File: src/rtl/mem_req_arbiter_if.sv
// Requester-side and memory-side signal bundle for mem_req_arbiter.
// slave is the arbiter's view; master is the view of the decoders plus the memory.
interface mem_req_arbiter_if #(
    parameter int REQUESTERS = 2,
    parameter int ADDR_WIDTH = 48,
    parameter int DATA_WIDTH = 64,
    parameter int TAG_COUNT  = 4,
    parameter int TAG_WIDTH  = $clog2(TAG_COUNT)
);
    logic [REQUESTERS-1:0]            rq_req;
    logic [REQUESTERS*TAG_WIDTH-1:0]  rq_tag;
    logic [REQUESTERS*ADDR_WIDTH-1:0] rq_addr;
    logic [REQUESTERS-1:0]            rq_stall;
    logic [REQUESTERS-1:0]            rq_push;
    logic [TAG_WIDTH-1:0]             rq_push_tag;
    logic [DATA_WIDTH-1:0]            rq_data;

    logic                             mem_req;
    logic [TAG_WIDTH-1:0]             mem_tag;
    logic [ADDR_WIDTH-1:0]            mem_addr;
    logic                             mem_stall;
    logic                             mem_push;
    logic [TAG_WIDTH-1:0]             mem_push_tag;
    logic [DATA_WIDTH-1:0]            mem_data;

    logic                             err;
    logic                             idle;

    modport slave (
        input  rq_req, rq_tag, rq_addr, mem_stall, mem_push, mem_push_tag, mem_data,
        output rq_stall, rq_push, rq_push_tag, rq_data, mem_req, mem_tag, mem_addr,
               err, idle
    );

    modport master (
        output rq_req, rq_tag, rq_addr, mem_stall, mem_push, mem_push_tag, mem_data,
        input  rq_stall, rq_push, rq_push_tag, rq_data, mem_req, mem_tag, mem_addr,
               err, idle
    );
endinterface

File: src/rtl/mem_req_arbiter.sv
// Round-robin arbiter sharing one tagged memory read port among several requesters,
// remapping memory tags back to each owner's local tag on response.
module mem_req_arbiter #(
    parameter int REQUESTERS = 2,
    parameter int ADDR_WIDTH = 48,
    parameter int DATA_WIDTH = 64,
    parameter int TAG_COUNT  = 4,
    parameter int TAG_WIDTH  = $clog2(TAG_COUNT)
) (
    input logic              clk,
    input logic              rst,
    mem_req_arbiter_if.slave bus
);
    localparam int OWN_W = (REQUESTERS > 1) ? $clog2(REQUESTERS) : 1;

    logic [TAG_COUNT-1:0]  tbl_valid;
    logic [OWN_W-1:0]      tbl_owner [TAG_COUNT];
    logic [TAG_WIDTH-1:0]  tbl_ltag  [TAG_COUNT];
    logic [OWN_W-1:0]      rr;

    logic                  mem_req_q;
    logic [TAG_WIDTH-1:0]  mem_tag_q;
    logic [ADDR_WIDTH-1:0] mem_addr_q;
    logic [REQUESTERS-1:0] push_q;
    logic [TAG_WIDTH-1:0]  push_tag_q;
    logic [DATA_WIDTH-1:0] data_q;
    logic                  err_q;

    logic                  tag_avail;
    logic [TAG_WIDTH-1:0]  free_tag;
    logic                  grant_any;
    logic [OWN_W-1:0]      grant_idx;
    logic [ADDR_WIDTH-1:0] gnt_addr;
    logic [TAG_WIDTH-1:0]  gnt_tag;
    logic [REQUESTERS-1:0] grant_vec;

    always_comb begin
        tag_avail = ~&tbl_valid;
        free_tag  = '0;
        for (int t = TAG_COUNT - 1; t >= 0; t--) begin
            if (!tbl_valid[t]) free_tag = TAG_WIDTH'(t);
        end
    end

    // Scan downward from the farthest candidate so the one nearest rr wins.
    always_comb begin
        int         cand;
        logic [OWN_W-1:0] cand_idx;
        grant_any = 1'b0;
        grant_idx = '0;
        cand      = 0;
        cand_idx  = '0;
        if (tag_avail && !bus.mem_stall) begin
            for (int k = REQUESTERS - 1; k >= 0; k--) begin
                cand = int'(rr) + k;
                if (cand >= REQUESTERS) cand = cand - REQUESTERS;
                cand_idx = OWN_W'(cand);
                if (bus.rq_req[cand_idx]) begin
                    grant_any = 1'b1;
                    grant_idx = cand_idx;
                end
            end
        end
    end

    always_comb begin
        gnt_addr  = '0;
        gnt_tag   = '0;
        grant_vec = '0;
        for (int i = 0; i < REQUESTERS; i++) begin
            if (grant_idx == OWN_W'(i)) begin
                gnt_addr = bus.rq_addr[i*ADDR_WIDTH +: ADDR_WIDTH];
                gnt_tag  = bus.rq_tag[i*TAG_WIDTH +: TAG_WIDTH];
                grant_vec[i] = grant_any;
            end
        end
    end

    always_ff @(posedge clk or negedge rst) begin
        if (!rst) begin
            tbl_valid  <= '0;
            for (int t = 0; t < TAG_COUNT; t++) begin
                tbl_owner[t] <= '0;
                tbl_ltag[t]  <= '0;
            end
            rr         <= '0;
            mem_req_q  <= 1'b0;
            mem_tag_q  <= '0;
            mem_addr_q <= '0;
            push_q     <= '0;
            push_tag_q <= '0;
            data_q     <= '0;
            err_q      <= 1'b0;
        end else begin
            mem_req_q <= grant_any;
            push_q    <= '0;
            if (grant_any) begin
                mem_tag_q            <= free_tag;
                mem_addr_q           <= gnt_addr;
                tbl_valid[free_tag]  <= 1'b1;
                tbl_owner[free_tag]  <= grant_idx;
                tbl_ltag[free_tag]   <= gnt_tag;
                rr <= (grant_idx == OWN_W'(REQUESTERS - 1)) ? '0 : grant_idx + 1'b1;
            end
            // A freed entry cannot collide with free_tag: free_tag was already invalid.
            if (bus.mem_push) begin
                if (tbl_valid[bus.mem_push_tag]) begin
                    push_q     <= REQUESTERS'(1) << tbl_owner[bus.mem_push_tag];
                    push_tag_q <= tbl_ltag[bus.mem_push_tag];
                    data_q     <= bus.mem_data;
                    tbl_valid[bus.mem_push_tag] <= 1'b0;
                end else begin
                    err_q <= 1'b1;
                end
            end
        end
    end

    assign bus.rq_stall    = rst ? ~grant_vec : '1;
    assign bus.rq_push     = push_q;
    assign bus.rq_push_tag = push_tag_q;
    assign bus.rq_data     = data_q;
    assign bus.mem_req     = mem_req_q;
    assign bus.mem_tag     = mem_tag_q;
    assign bus.mem_addr    = mem_addr_q;
    assign bus.err         = err_q;
    assign bus.idle        = ~|tbl_valid & ~mem_req_q;

endmodule
File: src/flat_wrapper.sv
// flat-port wrapper written by rule: the top's interface ports become plain ports
module mem_req_arbiter_flat 
#(
    parameter int REQUESTERS = 2,
    parameter int ADDR_WIDTH = 48,
    parameter int DATA_WIDTH = 64,
    parameter int TAG_COUNT  = 4,
    parameter int TAG_WIDTH  = $clog2(TAG_COUNT)
)
  (clk, rst, bus_rq_req, bus_rq_tag, bus_rq_addr, bus_mem_stall, bus_mem_push, bus_mem_push_tag, bus_mem_data, bus_rq_stall, bus_rq_push, bus_rq_push_tag, bus_rq_data, bus_mem_req, bus_mem_tag, bus_mem_addr, bus_err, bus_idle);
  mem_req_arbiter_if #(.REQUESTERS(REQUESTERS), .ADDR_WIDTH(ADDR_WIDTH), .DATA_WIDTH(DATA_WIDTH), .TAG_COUNT(TAG_COUNT), .TAG_WIDTH(TAG_WIDTH)) bus_i ();
  input logic clk;
  input logic rst;
  input wire logic [$bits(bus_i.rq_req)-1:0] bus_rq_req;
  input wire logic [$bits(bus_i.rq_tag)-1:0] bus_rq_tag;
  input wire logic [$bits(bus_i.rq_addr)-1:0] bus_rq_addr;
  input wire logic [$bits(bus_i.mem_stall)-1:0] bus_mem_stall;
  input wire logic [$bits(bus_i.mem_push)-1:0] bus_mem_push;
  input wire logic [$bits(bus_i.mem_push_tag)-1:0] bus_mem_push_tag;
  input wire logic [$bits(bus_i.mem_data)-1:0] bus_mem_data;
  output wire logic [$bits(bus_i.rq_stall)-1:0] bus_rq_stall;
  output wire logic [$bits(bus_i.rq_push)-1:0] bus_rq_push;
  output wire logic [$bits(bus_i.rq_push_tag)-1:0] bus_rq_push_tag;
  output wire logic [$bits(bus_i.rq_data)-1:0] bus_rq_data;
  output wire logic [$bits(bus_i.mem_req)-1:0] bus_mem_req;
  output wire logic [$bits(bus_i.mem_tag)-1:0] bus_mem_tag;
  output wire logic [$bits(bus_i.mem_addr)-1:0] bus_mem_addr;
  output wire logic [$bits(bus_i.err)-1:0] bus_err;
  output wire logic [$bits(bus_i.idle)-1:0] bus_idle;
  assign bus_i.rq_req = bus_rq_req;
  assign bus_i.rq_tag = bus_rq_tag;
  assign bus_i.rq_addr = bus_rq_addr;
  assign bus_i.mem_stall = bus_mem_stall;
  assign bus_i.mem_push = bus_mem_push;
  assign bus_i.mem_push_tag = bus_mem_push_tag;
  assign bus_i.mem_data = bus_mem_data;
  assign bus_rq_stall = bus_i.rq_stall;
  assign bus_rq_push = bus_i.rq_push;
  assign bus_rq_push_tag = bus_i.rq_push_tag;
  assign bus_rq_data = bus_i.rq_data;
  assign bus_mem_req = bus_i.mem_req;
  assign bus_mem_tag = bus_i.mem_tag;
  assign bus_mem_addr = bus_i.mem_addr;
  assign bus_err = bus_i.err;
  assign bus_idle = bus_i.idle;
  mem_req_arbiter #(.REQUESTERS(REQUESTERS), .ADDR_WIDTH(ADDR_WIDTH), .DATA_WIDTH(DATA_WIDTH), .TAG_COUNT(TAG_COUNT), .TAG_WIDTH(TAG_WIDTH)) u_core (.clk(clk), .rst(rst), .bus(bus_i));
endmodule
File: config.mk
export PLATFORM = ihp-sg13g2
export DESIGN_NAME = mem_req_arbiter_flat
export DESIGN_NICKNAME = d
export VERILOG_FILES = /design/src/rtl/mem_req_arbiter_if.sv /design/src/rtl/mem_req_arbiter.sv /design/src/flat_wrapper.sv
export SDC_FILE = /design/constraint.sdc
export NUM_CORES = 1
export LEC_CHECK = 0
export BUFFER_PORTS_ARGS = -buffer_cell sg13g2_buf_2
export CORE_MARGIN = 20
export CORE_UTILIZATION = 49
export DETAILED_ROUTE_END_ITERATION = 10
export HOLD_SLACK_MARGIN = 0.03
export PLACE_DENSITY = 0.84
export SETUP_SLACK_MARGIN = 0.05
export SLEW_MARGIN = 40
export SYNTH_ARGS = -nofsm -noshare
export SYNTH_HDL_FRONTEND = slang
export SYNTH_SLANG_ARGS = --single-unit
File: constraint.sdc
create_clock -name clk -period 1.59 [get_ports clk]
set_input_delay 0.2385 -clock clk [delete_from_list [all_inputs] [get_ports clk]]
set_output_delay 0.2385 -clock clk [all_outputs]
set_load 0.05 [all_outputs]
==> run metrics <==
status complete, but fails checks; failing checks max-fanout violations; mux cell area share after synthesis 14.17%; worst-case clock buffer depth 3; Yosys warning count 1; count leader, synth dfrbpq_1; Metal2 WL 14090 um; share of the synthesized area in the top cell type 58.91%; clk slew on worst S/H paths 0.03 ns; IO Port Bufs 294; DRC 0; xor-xnor portion of the synthesized cell area 0%; CTS root buf buf_8; vias in the first global route 5651; hold slack 0.06467 ns; antenna violations before repair 0; total gr overflow 0; tap cells 0; hpwl dp 23390 um; vias 5216; WL final 29170 um; pins over their fanout limit 1; Synth Flop Type dfrbpq_1; Filler Cells Inserted 958; Setup WS post-layout 0.09549 ns; DIE HEIGHT 192.5 um; area taken by multi-input logic gates 3841 um2; PD cells 1005 nW/um2; Metal3 routed WL 14690 um; pre-CTS WS 0.1598 ns; relative slew slack 86.67%; Final setup viols 0; post-synthesis compound-gate area fraction 8.424%; Max Clock Skew 0.01700 ns; first-pass GRT wire length 41990 um; Worst VDD drop 9.524 mV; largest net degree at the start of global routing 17; remaining antenna violation count 0; wire length on Metal4 391 um; Gate Count Post-Synth 501; number of synthesized register bits 137; highest routed layer Metal4; CP arrival 1.26 ns; Initial Utilization 50.79%; top cells by area, synth dfrbpq_1 (59%), mux2_1 (12%), o21ai_1 (7.8%); nets 1067; # diodes 0; Final Max Tran Viols 0; Final min period 1.495 ns; DR iter-0 viols 193; Cell Area, Synth 11390 um2; CORE AREA 22430 um2; worst skew pair latency 0.37 ns; RSZ-0062 raised after global routing no; register area 6717 um2; Core Rows 39; vias per std cell 5.783; Synth area leader dfrbpq_1; post-synth cell types 30; Leak Pwr 576.6 nW; routability cong. 0.6506; register area share after synthesis 58.91%; Sum Neg Setup Slack 0 ns; final worst-path cycle share 93.99%; Post-Syn Area per Cell 22.74 um2; CP Data Required Time 1.35 ns; top post-synthesis cells by count dfrbpq_1 (137), o21ai_1 (98), mux2_1 (74), nand2_1 (54), nand3b_1 (48); clock tree sinks 137; Area Growth Syn to Fin 37.03%; Max Freq 669.1 MHz; DR WL/cell 32.34 um; CP endpoint kind primary output; Power Total 15.69 mW; IO Pins 295; drt pass-1 iters 4; largest family of logic cells by synthesized area multiplexers; Critical Path Fanout Max 8; Inserted Clock Buffers 49; simple-gate share of the synthesized area 11.08%; Hold/Removal Path Class in2reg; Max-cap violations 0; H-Tree Depth 5; final hold vios 0; CP Launch Type register; layout cell share with drive strength beyond 1 41.46%; die area 37050 um2; worst-margin pin slew 0.3343 ns; gr usage total 10.16%; Post-Syn Nets 673; CTS tree built; CP Class reg2out; chip width 192.5 um
## state kept, by name (all words and copies together) (netlist names)
name / cells
u_core.bus.rq_push_tag: 2
u_core.tbl_ltag: 8
u_core.bus.rq_data: 64
u_core.tbl_owner: 4
u_core.bus.mem_tag: 2
u_core.bus.mem_req: 1
u_core.rr: 1
u_core.bus.rq_push: 2
u_core.bus.err: 1
u_core.bus.mem_addr: 48
u_core.tbl_valid: 4
## cell families (layout without fill, tap and decap cells)
family,after synthesis,count (layout)
mux,84,84
flops,137,137
buf+inv,51,452
simple gates,125,125
compound gates,104,104
## per-layer routing
metal	GRT usage, %	up-vias
Metal4	0.1945	0
Metal2	22.88	2448
Metal1	-	2684
Metal5	0	-
Metal3	18.05	84
## power breakdown
group	internal, mW	total [mW]	switching (mW)
Combinational	1.57	4.54	2.98
Sequential	6.42	6.90	0.485
Clock	2.99	4.24	1.25
Total	11.0	15.7	4.71
## critical path, cell delays in order, from the launching register on
cell and delay, ns:
dfrbpq_1 0.22, and4_2 0.14, nor4_2 0.18, buf_8 0.12, buf_8 0.08, nand2_2 0.06
buf_8 0.10
## cell type report
type	instances	share of cell area (%)
Clock buffer	49	9.635
Inverter	8	0.2789
Clock inverter	9	0.3138
Sequential cell	137	43.03
Timing Repair Buffer	386	22.14
Multi-Input combinational cell	313	24.60
## worst paths after layout
path	cells after the start	start	endpoint	slack [ns]
setup / recovery	6	u_core.tbl_valid[0]$_DFF_PN0_	bus_rq_stall[1]	0.1
hold / removal	2	bus_mem_data[0]	u_core.bus.rq_data[0]$_DFFE_PN0P_	0.06
setup reg to reg	7	u_core.tbl_valid[0]$_DFF_PN0_	u_core.bus.mem_addr[24]$_DFFE_PN0P_	0.19
hold reg to reg	1	u_core.bus.err$_DFFE_PN0P_	u_core.bus.err$_DFFE_PN0P_	0.28
max in group asynchronous	3	rst	u_core.bus.rq_data[10]$_DFFE_PN0P_	0.95
min in group asynchronous	2	rst	u_core.rr$_DFFE_PN0P_	0.21
## metrics by stage
step	util, %	area, um2	instances
detailed placement	62.14	13940	834
CTS	69.19	15520	894
global route	69.59	15610	902
global placement	62.14	13940	834
floorplan	-	11390	501
finish	69.59	15610	902
## layout by cell type (no fill, tap or decap), types with 3 or more instances in the layout
cell type / n
buf_2: 302
dfrbpq_1: 134
o21ai_1: 98
buf_1: 76
mux2_1: 74
nand2_1: 53
nand3b_1: 48
buf_8: 38
inv_1: 17
buf_16: 16
mux2_2: 6
nor2_1: 4
nand2b_1: 4
mux4_1: 4
dfrbpq_2: 3
## timing repair
action                                  4_1_cts  5_1_grt
hold buffers                                  0        2
pin swaps                                     2        2
setup buffers                                 2        6
gates cloned                                  0        0
resized for setup                             4        3
endpoints found under the setup margin        2        4
hold endpoints to repair                      0        2
No activity file was read; power rests on OpenSTA's default activity.
